===== src/rtl/sha256_pad_feeder_if.sv =====
// rtl/sha256_pad_feeder_if.sv - message-in / block-out signal bundle for the SHA-256 pad feeder
interface sha256_pad_feeder_if;
   logic        in_valid;
   logic [31:0] in_data;
   logic        in_last;
   logic [1:0]  in_bytes;
   logic        in_ready;
   logic        in_start;
   logic        blk_ready;
   logic        soc;
   logic [31:0] w_out;
   logic        w_valid;
   logic [3:0]  w_idx;
   logic        last_blk;
   logic        busy;

   // Message source / hash-core side
   modport master (
      output in_valid, in_data, in_last, in_bytes, in_start, blk_ready,
      input  in_ready, soc, w_out, w_valid, w_idx, last_blk, busy
   );

   // Feeder side
   modport slave (
      input  in_valid, in_data, in_last, in_bytes, in_start, blk_ready,
      output in_ready, soc, w_out, w_valid, w_idx, last_blk, busy
   );
endinterface


===== src/rtl/sha256_pad_feeder.sv =====
// rtl/sha256_pad_feeder.sv - buffers message words, appends SHA-256 padding and length, emits 16-word blocks
module sha256_pad_feeder (
   input logic              clk,
   input logic              rst_n,
   sha256_pad_feeder_if.slave bus
);
   typedef enum logic [2:0] {IDLE, LOAD, PAD, ZERO, LEN, WAIT, EMIT} state_t;
   // Where to go once the buffered block has been emitted
   typedef enum logic [1:0] {NX_LOAD, NX_PAD, NX_ZERO, NX_IDLE} next_t;

   state_t      state;
   next_t       after_emit;
   logic [3:0]  fill;
   logic [63:0] bit_cnt;
   logic        ovf;          // padding spilled past word 13: current block has no room for the length
   logic [31:0] blk_buf [16];

   logic        w_valid_q;
   logic [31:0] w_out_q;
   logic [3:0]  w_idx_q;
   logic        soc_q;
   logic        last_q;

   logic [3:0]  emit_nxt;
   logic [31:0] tail_word;
   logic [63:0] word_bits;
   logic        buf_we;
   logic [31:0] buf_wd;

   assign emit_nxt     = w_idx_q + 4'd1;
   assign bus.in_ready = (state == LOAD);
   assign bus.busy     = (state != IDLE);
   assign bus.w_valid  = w_valid_q;
   assign bus.w_out    = w_out_q;
   assign bus.w_idx    = w_idx_q;
   assign bus.soc      = soc_q;
   assign bus.last_blk = last_q;

   // Final-word formatting: keep valid bytes, 0x80 marker in first unused byte, rest zero
   always_comb begin
      tail_word = bus.in_data;
      word_bits = 64'd32;
      if (bus.in_last) begin
         case (bus.in_bytes)
            2'b01:   tail_word = {bus.in_data[31:24], 8'h80, 16'h0000};
            2'b10:   tail_word = {bus.in_data[31:16], 8'h80, 8'h00};
            2'b11:   tail_word = {bus.in_data[31:8], 8'h80};
            default: tail_word = bus.in_data;
         endcase
         if (bus.in_bytes != 2'b00)
            word_bits = {59'd0, bus.in_bytes, 3'b000};
      end
   end

   // Buffer write port: data, pad marker, zero fill and length all land at the fill index
   always_comb begin
      buf_we = 1'b0;
      buf_wd = 32'h0000_0000;
      case (state)
         LOAD: begin
            buf_we = bus.in_valid;
            buf_wd = tail_word;
         end
         PAD: begin
            buf_we = 1'b1;
            buf_wd = 32'h8000_0000;
         end
         ZERO: buf_we = ovf ? (fill != 4'd0) : (fill != 4'd14);
         LEN: begin
            buf_we = 1'b1;
            buf_wd = (fill == 4'd14) ? bit_cnt[63:32] : bit_cnt[31:0];
         end
         default: buf_we = 1'b0;
      endcase
   end

   // Block buffer storage, deliberately not reset
   always_ff @(posedge clk) begin
      if (buf_we)
         blk_buf[fill] <= buf_wd;
   end

   // Main sequencer with registered block-output signals
   always_ff @(posedge clk or negedge rst_n) begin
      if (!rst_n) begin
         state      <= IDLE;
         after_emit <= NX_LOAD;
         fill       <= 4'd0;
         bit_cnt    <= 64'd0;
         ovf        <= 1'b0;
         w_valid_q  <= 1'b0;
         w_out_q    <= 32'h0;
         w_idx_q    <= 4'd0;
         soc_q      <= 1'b0;
         last_q     <= 1'b0;
      end else begin
         case (state)
            IDLE: begin
               if (bus.in_start) begin
                  state   <= LOAD;
                  fill    <= 4'd0;
                  bit_cnt <= 64'd0;
                  ovf     <= 1'b0;
               end
            end
            LOAD: begin
               if (bus.in_valid) begin
                  fill    <= fill + 4'd1;
                  bit_cnt <= bit_cnt + word_bits;
                  if (bus.in_last) begin
                     if (bus.in_bytes == 2'b00) begin
                        // A full final word in slot 15 fills the block: ship it, then pad
                        if (fill == 4'd15) begin
                           state      <= WAIT;
                           after_emit <= NX_PAD;
                        end else begin
                           state <= PAD;
                        end
                     end else begin
                        ovf   <= (fill >= 4'd14);
                        state <= ZERO;
                     end
                  end else if (fill == 4'd15) begin
                     state      <= WAIT;
                     after_emit <= NX_LOAD;
                  end
               end
            end
            PAD: begin
               fill  <= fill + 4'd1;
               ovf   <= (fill >= 4'd14);
               state <= ZERO;
            end
            ZERO: begin
               if (ovf) begin
                  if (fill == 4'd0) begin
                     state      <= WAIT;
                     after_emit <= NX_ZERO;
                     ovf        <= 1'b0;
                  end else begin
                     fill <= fill + 4'd1;
                     if (fill == 4'd15) begin
                        state      <= WAIT;
                        after_emit <= NX_ZERO;
                        ovf        <= 1'b0;
                     end
                  end
               end else if (fill == 4'd14) begin
                  state <= LEN;
               end else begin
                  fill <= fill + 4'd1;
               end
            end
            LEN: begin
               fill <= fill + 4'd1;
               if (fill == 4'd15) begin
                  state      <= WAIT;
                  after_emit <= NX_IDLE;
               end
            end
            WAIT: begin
               if (bus.blk_ready) begin
                  state     <= EMIT;
                  w_valid_q <= 1'b1;
                  w_idx_q   <= 4'd0;
                  w_out_q   <= blk_buf[0];
                  soc_q     <= 1'b1;
                  last_q    <= (after_emit == NX_IDLE);
               end
            end
            EMIT: begin
               soc_q <= 1'b0;
               if (w_idx_q == 4'd15) begin
                  w_valid_q <= 1'b0;
                  w_idx_q   <= 4'd0;
                  w_out_q   <= 32'h0;
                  last_q    <= 1'b0;
                  case (after_emit)
                     NX_PAD:  state <= PAD;
                     NX_ZERO: state <= ZERO;
                     NX_IDLE: state <= IDLE;
                     default: state <= LOAD;
                  endcase
               end else begin
                  w_idx_q <= emit_nxt;
                  w_out_q <= blk_buf[emit_nxt];
               end
            end
            default: state <= IDLE;
         endcase
      end
   end
endmodule


===== src/flat_wrapper.sv =====
// flat-port wrapper written by rule: the top's interface ports become plain ports
module sha256_pad_feeder_flat 
  (clk, rst_n, bus_in_valid, bus_in_data, bus_in_last, bus_in_bytes, bus_in_start, bus_blk_ready, bus_in_ready, bus_soc, bus_w_out, bus_w_valid, bus_w_idx, bus_last_blk, bus_busy);
  sha256_pad_feeder_if bus_i ();
  input logic clk;
  input logic rst_n;
  input wire logic [$bits(bus_i.in_valid)-1:0] bus_in_valid;
  input wire logic [$bits(bus_i.in_data)-1:0] bus_in_data;
  input wire logic [$bits(bus_i.in_last)-1:0] bus_in_last;
  input wire logic [$bits(bus_i.in_bytes)-1:0] bus_in_bytes;
  input wire logic [$bits(bus_i.in_start)-1:0] bus_in_start;
  input wire logic [$bits(bus_i.blk_ready)-1:0] bus_blk_ready;
  output wire logic [$bits(bus_i.in_ready)-1:0] bus_in_ready;
  output wire logic [$bits(bus_i.soc)-1:0] bus_soc;
  output wire logic [$bits(bus_i.w_out)-1:0] bus_w_out;
  output wire logic [$bits(bus_i.w_valid)-1:0] bus_w_valid;
  output wire logic [$bits(bus_i.w_idx)-1:0] bus_w_idx;
  output wire logic [$bits(bus_i.last_blk)-1:0] bus_last_blk;
  output wire logic [$bits(bus_i.busy)-1:0] bus_busy;
  assign bus_i.in_valid = bus_in_valid;
  assign bus_i.in_data = bus_in_data;
  assign bus_i.in_last = bus_in_last;
  assign bus_i.in_bytes = bus_in_bytes;
  assign bus_i.in_start = bus_in_start;
  assign bus_i.blk_ready = bus_blk_ready;
  assign bus_in_ready = bus_i.in_ready;
  assign bus_soc = bus_i.soc;
  assign bus_w_out = bus_i.w_out;
  assign bus_w_valid = bus_i.w_valid;
  assign bus_w_idx = bus_i.w_idx;
  assign bus_last_blk = bus_i.last_blk;
  assign bus_busy = bus_i.busy;
  sha256_pad_feeder u_core (.clk(clk), .rst_n(rst_n), .bus(bus_i));
endmodule

===== config.mk =====
export PLATFORM = ihp-sg13g2
export DESIGN_NAME = sha256_pad_feeder_flat
export DESIGN_NICKNAME = d
export VERILOG_FILES = /design/src/rtl/sha256_pad_feeder_if.sv /design/src/rtl/sha256_pad_feeder.sv /design/src/flat_wrapper.sv
export SDC_FILE = /design/constraint.sdc
export NUM_CORES = 1
export LEC_CHECK = 0
export BUFFER_PORTS_ARGS = -buffer_cell sg13g2_buf_2
export CAP_MARGIN = 20
export CORE_MARGIN = 20
export CORE_UTILIZATION = 45
export DETAILED_ROUTE_END_ITERATION = 7
export GPL_ROUTABILITY_DRIVEN = 0
export PLACE_DENSITY = 0.73
export RECOVER_POWER = 25
export SLEW_MARGIN = 15
export SYNTH_ARGS = -nofsm -noshare
export SYNTH_HDL_FRONTEND = slang
export SYNTH_SLANG_ARGS = --single-unit

===== constraint.sdc =====
create_clock -name clk -period 1.4 [get_ports clk]
set_clock_uncertainty 0.1 [all_clocks]
set_input_delay 0.07 -clock clk [delete_from_list [all_inputs] [get_ports clk]]
set_output_delay 0.07 -clock clk [all_outputs]
set_load 0.005 [all_outputs]

==> results.md, run 1 <==
- Vias in the first global route: 26260
- DR WL/cell: 40.78 um
- Post-Synthesis Cell Area: 56560 um2
- HPWL after DPL: 91.32 mm
- Initial Util: 0.4542
- DRT Pass-1 Iters: 5
- Root Buffer: buf_16
- Post-synthesis sequential element count: 622
- Cells after Synth: 2939
- R2R depth: 9
- First-pass GRT wire length: 201.3 mm
- Setup crit start kind: register
- Hold Vio Cnt, Final: 0
- Die Footprint: 155600 um2
- Reg-to-Reg Start: u_core.state[0]
- Max Fanout on Critical Path: 6
- Final core occ: 0.6628
- Clk pin slew, worst setup/hold paths: 30 ps
- Worst path arrival time: 1750 ps
- Status: finished, violations left
- Vias: 29850
- Flop-to-flop setup slack: -270 ps
- VDD IR max: 0.02705 V
- Multi-input gate area: 25020 um2
- Area Overhead vs Synth: 45.93%
- Failing checks: fanout limit, setup timing
- Max-cap viol count: 0
- Clk Latency, worst-skew pair: 340 ps
- Initial drt markers: 2884
- Top_reg_cell synth: dfrbpq_1
- Setup violators final: 610
- Post-route cell area: 82540 um2
- Total track usage: 0.1104
- Sequential cell area: 30490 um2
- Post-synthesis sequential area ratio: 0.5388
- Critical path type: register to register
- Diode count: 0
- Critical R2R Capture: u_core.blk_buf[4][23]
- Crit share post-route: 1.196
- Worst Setup EP: u_core.blk_buf[4][23]
- Data required, critical path: 1470 ps
- Final worst-path setup slack: -274.3 ps
- Slew Viols, Final: 0
- Die height: 394.5 um
- Yosys warning total: 1
- Period minus WS final: 1674 ps
- Mean post-synth cell area: 19.24 um2
- Tapcell Cnt: 0
- Fillers: 4663
- Critical Path Start: u_core.state[0]
- Max Clk Rate: 597.3 MHz
- CTS Buffer Depth: 3
- Die X: 394.5 um
- Fraction of layout cells with a size suffix above 1: 0.3433
- Layout Nets: 4234
- Post-route ant nets: 0
- Largest net degree at the start of global routing: 17
- Slew HR: 0.8424
- Top Ports: 81
- DP Area: 66640 um2
- CTS Buf Count: 95
- Count of different cell masters after synthesis: 39
- Endpoint type of the worst setup path: register
- Area share of the largest cell type after synthesis: 0.5388
- Residual DRC: 0
- GR Overflow Total: 0
- CTS tree: done
- Worst-Margin Slew: 395.2 ps
- Post-Route WL: 171.1 mm
- Synth area leader: dfrbpq_1
- Hold Path Class: input port to register
- Max-fanout violation count: 1
- Site Rows: 93
- Initial antenna violation count: 0
- Leak: 3683 nW
- PortBufs: 80
- Via density: 7.115
- H-tree Lvls: 4
- Clock sink total: 622
- Power per cell area: 976.0 nW/um2
- RSZ-0062 raised after global routing: true
- Synth top area cells: dfrbpq_1, mux4_1, a21oi_1, nor2_1, mux2_1
- Core Box Area: 124500 um2
==> layout make-up <==
cell class,instances,share of cell area
clock buffers,97,0.05331
clock inverters,1,0.00008793
inverters,22,0.001539
multi-input cells,1928,0.3031
flip-flops and latches,622,0.3694
tie cells,512,0.04502
repair buffers,1013,0.2276
==> stage by stage <==
step	cells	hold WS (ps)	worst slack (ps)	power [W]	setup TNS [ps]
3_5_place_dp	3887	176.9	-373.9	0.05425	-79360
2_1_floorplan	3450	67.01	-73.36	0.04707	-636.9
5_1_grt	4195	28.50	-333.1	0.08263	-118510
6_report	4195	57.48	-274.3	0.08055	-95370
4_1_cts	4100	3.817	-159.2	0.07304	-27500
3_3_place_gp	3884	171.5	-314.8	0.05348	-54980
==> placed cells by master, fill, tap and decap left out, drive strengths merged <==
master / count
nor4: 17
a21oi: 503
nand2b: 18
a221oi: 15
nand3: 84
or4: 7
buf: 1084
or2: 7
xor2: 3
mux4: 128
xnor2: 21
tiehi: 512
and3: 9
mux2: 127
nor2b: 11
nand4: 22
and2: 48
and4: 16
a22oi: 38
nand2: 189
nand3b: 4
a21o: 40
dlygate4sd3: 26
or3: 8
o21ai: 110
inv: 23
nor3: 25
nor2: 478
dfrbpq: 622
==> Yosys cell counts (3+ instances only) <==
master / count
or2_1: 7
or4_1: 7
xor2_1: 3
mux2_1: 127
nor2_1: 475
and4_1: 16
nand3b_1: 4
nand2b_1: 18
xnor2_1: 21
and2_1: 48
nor4_2: 5
buf_1: 76
nand3_1: 84
a22oi_1: 38
nor4_1: 12
buf_2: 177
or3_1: 8
a221oi_1: 15
o21ai_1: 110
nor2_2: 3
and3_1: 9
buf_8: 17
inv_1: 21
buf_4: 94
nand4_1: 22
nor3_1: 23
dfrbpq_1: 622
a21o_1: 40
a21oi_1: 502
nand2_1: 188
mux4_1: 128
nor2b_1: 9
==> flip-flops by register name, indices dropped and copies added (netlist names) <==
register / cells
u_core.state: 3
u_core.fill: 4
u_core.bus.w_valid: 1
u_core.blk_buf: 512
u_core.ovf: 1
u_core.bus.w_idx: 4
u_core.bus.soc: 1
u_core.bus.w_out: 32
u_core.bus.last_blk: 1
u_core.bit_cnt: 61
u_core.after_emit: 2
==> kinds of logic after synthesis <==
| group | Yosys count | share of synthesized area |
|---|---|---|
| xor gates and xnor gates | 24 | 0.006160 |
| muxes | 255 | 0.1270 |
| DFF | 622 | 0.5388 |
| other | 1 | 0.0001283 |
| buffers and inverters | 388 | 0.07311 |
| AOI/OAI and AO/OA | 706 | 0.1185 |
| and+or+nand+nor | 943 | 0.1363 |
==> metal layers <==
metal   vias to the layer above  GRT usage  routed length (um)
Metal2                    14690     0.2909               87460
Metal1                    12890          -                   -
Metal5                        -  0.0003727                 163
Metal3                     2235     0.1569               62940
Metal4                       29   0.007636               20500
==> critical path, stage by stage (launching register included) <==
cell      delay, ps
dfrbpq_2        210
buf_1            90
nor2b_2          80
a22oi_1         170
buf_8           140
or4_2           280
buf_8           110
buf_16           90
buf_16           80
o21ai_1         150
==> repair_timing <==
action	in CTS	in global routing
resized for setup	610	661
cloned	0	0
endpoints found under the setup margin	597	607
pin swaps	47	89
hold buffers	26	0
endpoints found under the hold margin	158	0
setup buffers	101	118
==> worst min path at each step <==
| stage | from | cells past startpoint | end | slack, ps |
|---|---|---|---|---|
| 3_3_place_gp | u_core.blk_buf[4][24] | 2 | u_core.blk_buf[4][24] | 170 |
| 5_1_grt | bus_in_data[30] | 4 | u_core.blk_buf[0][30] | 30 |
| 2_1_floorplan | rst_n | 0 | u_core.after_emit[0] | 70 |
| 3_5_place_dp | u_core.blk_buf[8][13] | 2 | u_core.blk_buf[8][13] | 180 |
| 4_1_cts | bus_in_data[30] | 4 | u_core.blk_buf[0][30] | 4 |
| 6_report | bus_in_data[30] | 4 | u_core.blk_buf[0][30] | 60 |
==> where the power goes <==
part	switching (W)	internal (W)
logic	0.0128	0.0142
clock network	0.00565	0.0101
registers	0.00379	0.0340
total	0.0223	0.0583
No activity file was read; power rests on OpenSTA's default activity.
==> inputs of run 2 (changes only) <==
--- a/config.mk
+++ b/config.mk
@@ -11,7 +11,7 @@
 export CORE_UTILIZATION = 45
 export DETAILED_ROUTE_END_ITERATION = 7
 export GPL_ROUTABILITY_DRIVEN = 0
-export PLACE_DENSITY = 0.73
+export PLACE_DENSITY = 0.71
 export RECOVER_POWER = 25
 export SLEW_MARGIN = 15
 export SYNTH_ARGS = -nofsm -noshare
==> constraint.sdc (replaced) <==
create_clock -name clk -period 1.6 [get_ports clk]
set_clock_uncertainty 0.1 [all_clocks]
set_input_delay 0.08 -clock clk [delete_from_list [all_inputs] [get_ports clk]]
set_output_delay 0.08 -clock clk [all_outputs]
set_load 0.005 [all_outputs]
==> results.md, run 2 (synthesized netlist as in run 1, its figures left out) <==
- Core Box Area: 124500 um2
- Most Crowded Layer GR: Metal2
- GR Overflow Total: 0
- PortBufs: 80
- VDD IR max: 0.02116 V
- Post-route ant nets: 0
- Largest register FFs: 512
- Crit share post-route: 1.037
- Endpoint type of the worst setup path: register
- Hold Vio Cnt, Final: 0
- Status: finished, violations left
- Total track usage: 0.09511
- Setup crit start kind: input port
- Slew HR: 0.8756
- Most frequent CP cell: buf_2
- Worst-Margin Slew: 312.0 ps
- Clk pin slew, worst setup/hold paths: 20 ps
- CTS Buf Count: 95
- Slew Viols, Final: 0
- Largest net degree at the start of global routing: 17
- DRT Pass-1 Iters: 5
- CTS Buffer Depth: 3
- Diode count: 0
- HPWL after DPL: 88.45 mm
- Area Overhead vs Synth: 23.12%
- Site Rows: 93
- Failing checks: fanout limit, setup timing
- CTS tree: done
- Max-cap viol count: 0
- Initial Util: 0.4542
- Multi-input gate area: 22190 um2
- Power per cell area: 863.9 nW/um2
- Most common cell after layout, fill and taps aside: dfrbpq_1
- Post-Route WL: 115.2 mm
- GR Util Metal2: 0.2457
- DR WL/cell: 29.34 um
- Vias in the first global route: 24350
- Die X: 394.5 um
- First-pass GRT wire length: 175.3 mm
- Max Clk Rate: 602.7 MHz
- Max-fanout violation count: 1
- Clk Latency, worst-skew pair: 330 ps
- Final worst-path setup slack: -59.21 ps
- H-tree Lvls: 4
- Hold Path Class: input port to register
- DP Area: 63590 um2
- Initial drt markers: 1258
- Die height: 394.5 um
- Max Fanout on Critical Path: 8
- Die Footprint: 155600 um2
- Worst path arrival time: 1770 ps
- Max stage delay cell, worst path: dlygate4sd3_1
- Fraction of layout cells with a size suffix above 1: 0.1414
- Sequential cell area: 30490 um2
- Vias: 24110
- Via density: 6.141
- Largest Register: u_core.blk_buf
- Cell count after placement: 3746
- Critical path type: input port to register
- Layout Cells excl Fill: 3926
- Leak: 3978 nW
- Crit-path cells: dlygate4sd3_1 > buf_2 > o21ai_1 > a221oi_1 > buf_2 > nor4_2 > buf_8 > buf_16 > buf_1 > nand3_1 > mux2_1
- Tapcell Cnt: 0
- Commonest cells after routing, fill and taps aside: dfrbpq_1, tiehi, a21oi_1
- Setup violators final: 10
- Data required, critical path: 1710 ps
- Fillers: 6282
- Residual DRC: 0
- Post-route cell area: 69630 um2
- Initial antenna violation count: 0
- RSZ-0062 raised after global routing: true
- Metal3 usage: 0.1428
- Slowest stage delay, CP: 380 ps
- Root Buffer: buf_16
- Layout Nets: 3965
- Period minus WS final: 1659 ps
- Clock sink total: 622
- Top Ports: 81
- Metal4 usage: 0.002356
## run 2: stage by stage
stage	setup slack, ps	util	total power, W	setup TNS (ps)	hold slack (ps)
3_5_place_dp	-144.7	0.5107	0.04600	-4417	176.5
3_3_place_gp	-131.3	0.5106	0.04543	-2436	171.3
5_1_grt	-82.84	0.5592	0.06266	-3195	0.6661
4_1_cts	-10.51	0.5512	0.05958	-39.98	1.175
2_1_floorplan	14.21	-	0.04118	0	77.01
6_report	-59.21	0.5592	0.06016	-241.4	44.28
## run 2: worst paths after layout
path / start / endpoint / slack (ps) / depth (start not counted)
max in group asynchronous: rst_n / u_core.bus.w_out[9] / 370 / 4
min in group asynchronous: rst_n / u_core.bit_cnt[55] / 340 / 2
worst max register to register: u_core.fill[3] / u_core.blk_buf[3][11] / 0 / 9
worst max-delay path: bus_in_bytes[0] / u_core.bit_cnt[51] / -60 / 11
worst min register to register: u_core.blk_buf[4][2] / u_core.blk_buf[4][2] / 180 / 2
worst min-delay path: bus_in_data[6] / u_core.blk_buf[0][6] / 40 / 4
## run 2: timing repair
item                                    CTS  global route
pin swaps                                 6            24
endpoints found under the setup margin  142           486
setup buffers                            15            41
hold endpoints to repair                 81             0
hold buffers                             28             0
gates resized for setup                  20           142
## run 2: area by class of cell
cell class | count | share of cell area
sequential | 622 | 0.4378
multi-input combinational | 1928 | 0.3187
timing repair buffer | 744 | 0.1251
clock buffer | 97 | 0.06319
tie | 512 | 0.05336
inverter | 22 | 0.001746
clock inverter | 1 | 0.0001042
## run 2: routing by layer
layer | up-vias | wire length [um]
Metal2 | 11270 | 63590
Metal5 | - | 0
Metal4 | 0 | 3751
Metal3 | 538 | 47850
Metal1 | 12300 | -
## run 2: critical path, delay by kind of cell
| kind | cells | cell delay, ps |
|---|---|---|
| multiplexers | 1 | 160 |
| AO/OA/AOI/OAI | 2 | 280 |
| AND/OR/NAND/NOR | 2 | 310 |
| buffers and inverters | 6 | 960 |
## run 2: where the power goes
| part | internal, W | switching [W] | total, W |
|---|---|---|---|
| Sequential | 0.0298 | 0.00232 | 0.0321 |
| Clock | 0.00880 | 0.00460 | 0.0134 |
| Combinational | 0.00750 | 0.00716 | 0.0147 |
==> inputs of run 3 (changes only) <==
--- a/config.mk
+++ b/config.mk
@@ -13,6 +13,7 @@
 export GPL_ROUTABILITY_DRIVEN = 0
 export PLACE_DENSITY = 0.71
 export RECOVER_POWER = 25
+export SETUP_SLACK_MARGIN = 0.2
 export SLEW_MARGIN = 15
 export SYNTH_ARGS = -nofsm -noshare
 export SYNTH_HDL_FRONTEND = slang
==> results.md, run 3 (synthesized netlist as in run 1, its figures left out) <==
- Crit share post-route: 1.038
- Largest register FFs: 512
- Worst-Margin Slew: 333.5 ps
- Failing checks: fanout limit, setup timing
- CTS Buffer Depth: 3
- Period minus WS final: 1661 ps
- Clock sink total: 622
- Most Crowded Layer GR: Metal2
- Top Ports: 81
- Clk pin slew, worst setup/hold paths: 30 ps
- Slowest stage delay, CP: 190 ps
- RSZ-0062 raised after global routing: true
- Worst path arrival time: 1770 ps
- Setup violators final: 45
- Endpoint type of the worst setup path: register
- DRT Pass-1 Iters: 4
- Layout Nets: 4049
- Vias: 24900
- Die X: 394.5 um
- Clk Latency, worst-skew pair: 340 ps
- Leak: 3858 nW
- Tapcell Cnt: 0
- Max-cap viol count: 0
- Critical Path Start: u_core.state[0]
- Metal3 usage: 0.1481
- Crit-path cells: buf_8 > buf_8 > nor2b_2 > a22oi_1 > buf_8 > buf_1 > buf_2 > nor3_2 > buf_8 > buf_8 > buf_16 > buf_8 > nor2_1 > a21oi_1
- Final worst-path setup slack: -60.85 ps
- CTS Buf Count: 95
- Slew Viols, Final: 0
- Via density: 6.210
- Max Fanout on Critical Path: 8
- Fraction of layout cells with a size suffix above 1: 0.1975
- Most common cell after layout, fill and taps aside: dfrbpq_1
- Max Clk Rate: 602.1 MHz
- Max stage delay cell, worst path: dfrbpq_2
- H-tree Lvls: 4
- Site Rows: 93
- Max-fanout violation count: 1
- Initial drt markers: 1618
- Diode count: 0
- Worst Setup EP: u_core.blk_buf[6][12]
- HPWL after DPL: 88.59 mm
- Final core occ: 0.5934
- Commonest cells after routing, fill and taps aside: dfrbpq_1, tiehi, nor2_1
- Initial Util: 0.4542
- Most frequent CP cell: buf_8
- Root Buffer: buf_16
- First-pass GRT wire length: 178.4 mm
- Setup crit start kind: register
- R2R depth: 14
- Largest net degree at the start of global routing: 17
- Largest Register: u_core.blk_buf
- GR Util Metal2: 0.2476
- Critical path type: register to register
- Hold Vio Cnt, Final: 0
- PortBufs: 80
- CTS tree: done
- Fillers: 5871
- Die Footprint: 155600 um2
- Status: finished, violations left
- Post-Route WL: 122.7 mm
- Total track usage: 0.09719
- Vias in the first global route: 24230
- Critical R2R Capture: u_core.blk_buf[6][12]
- Power per cell area: 848.4 nW/um2
- Flop-to-flop setup slack: -60 ps
- Slew HR: 0.8670
- Setup TNS: -813.5 ps
- Layout Cells excl Fill: 4010
- Metal4 usage: 0.003141
- Die height: 394.5 um
- Core Box Area: 124500 um2
- Cell count after placement: 3727
- Reg-to-Reg Start: u_core.state[0]
- Initial antenna violation count: 0
- VDD IR max: 0.01578 V
- Area Overhead vs Synth: 30.65%
- Hold Path Class: input port to register
- Post-route ant nets: 0
- Residual DRC: 0
- DR WL/cell: 30.60 um
- Data required, critical path: 1710 ps
- GR Overflow Total: 0
run 3: changes by cell type in the layout (fill, tap and decap cells not counted), sizes merged:
cell         previous run  this run
dlygate4sd3            28        29
buf                   813       896
run 3: final cells by class:
cell class,count,area [um2],share of cell area
clock buffer,97,4400,0.05955
clock inverter,1,7.258,0.00009822
inverter,22,127.0,0.001719
multi-input combinational,1928,22770,0.3082
sequential,622,30480,0.4125
tie,512,3716,0.05029
timing repair buffer,828,12390,0.1676
run 3: layer usage:
layer / part of all wire / up-vias / wire, um
Metal1: - / 12490 / -
Metal2: 0.55 / 11740 / 67230
Metal3: 0.41 / 670 / 50630
Metal4: 0.039 / 2 / 4830
Metal5: 0.000024 / - / 3
run 3: per-stage QoR:
stage | hold WS (ps) | power, W | instance area (um2) | setup slack, ps
floorplan | 77.01 | 0.04118 | 60270 | 126.6
global placement | 170.3 | 0.04544 | 63560 | -146.1
detailed placement | 177.0 | 0.04603 | 63560 | -161.5
CTS | 2.488 | 0.06050 | 70510 | 27.19
global route | -1.949 | 0.06508 | 73890 | -160.0
finish | 64.37 | 0.06269 | 73890 | -60.85
run 3: power by group:
group | switching, W | internal, W | total (W)
combinational | 0.00789 | 0.00920 | 0.0171
sequential | 0.00239 | 0.0298 | 0.0322
clock | 0.00464 | 0.00880 | 0.0134
run 3: what timing repair did:
action,in CTS,in global routing
hold buffers,26,3
gates resized for setup,202,351
pin swaps,23,46
endpoints found under the setup margin,595,620
setup buffers,75,81
hold endpoints to repair,82,3
run 3: worst max-delay path: cells and delay by family (launching register included):
kind	cells	cell delay, ps
AO/OA/AOI/OAI	2	200
AND/OR/NAND/NOR	3	230
flip-flops	1	190
buffers and inverters	9	790
run 3: worst min path at each step:
stage | depth (start not counted) | startpoint | to | slack (ps)
CTS | 4 | bus_in_data[26] | u_core.blk_buf[0][26] | 2
global placement | 2 | u_core.bus.last_blk | u_core.bus.last_blk | 170
detailed placement | 2 | u_core.blk_buf[8][11] | u_core.blk_buf[8][11] | 180
floorplan | 0 | rst_n | u_core.after_emit[0] | 80
global route | 4 | bus_in_start | u_core.bit_cnt[39] | -2
finish | 5 | bus_in_data[26] | u_core.blk_buf[1][26] | 60
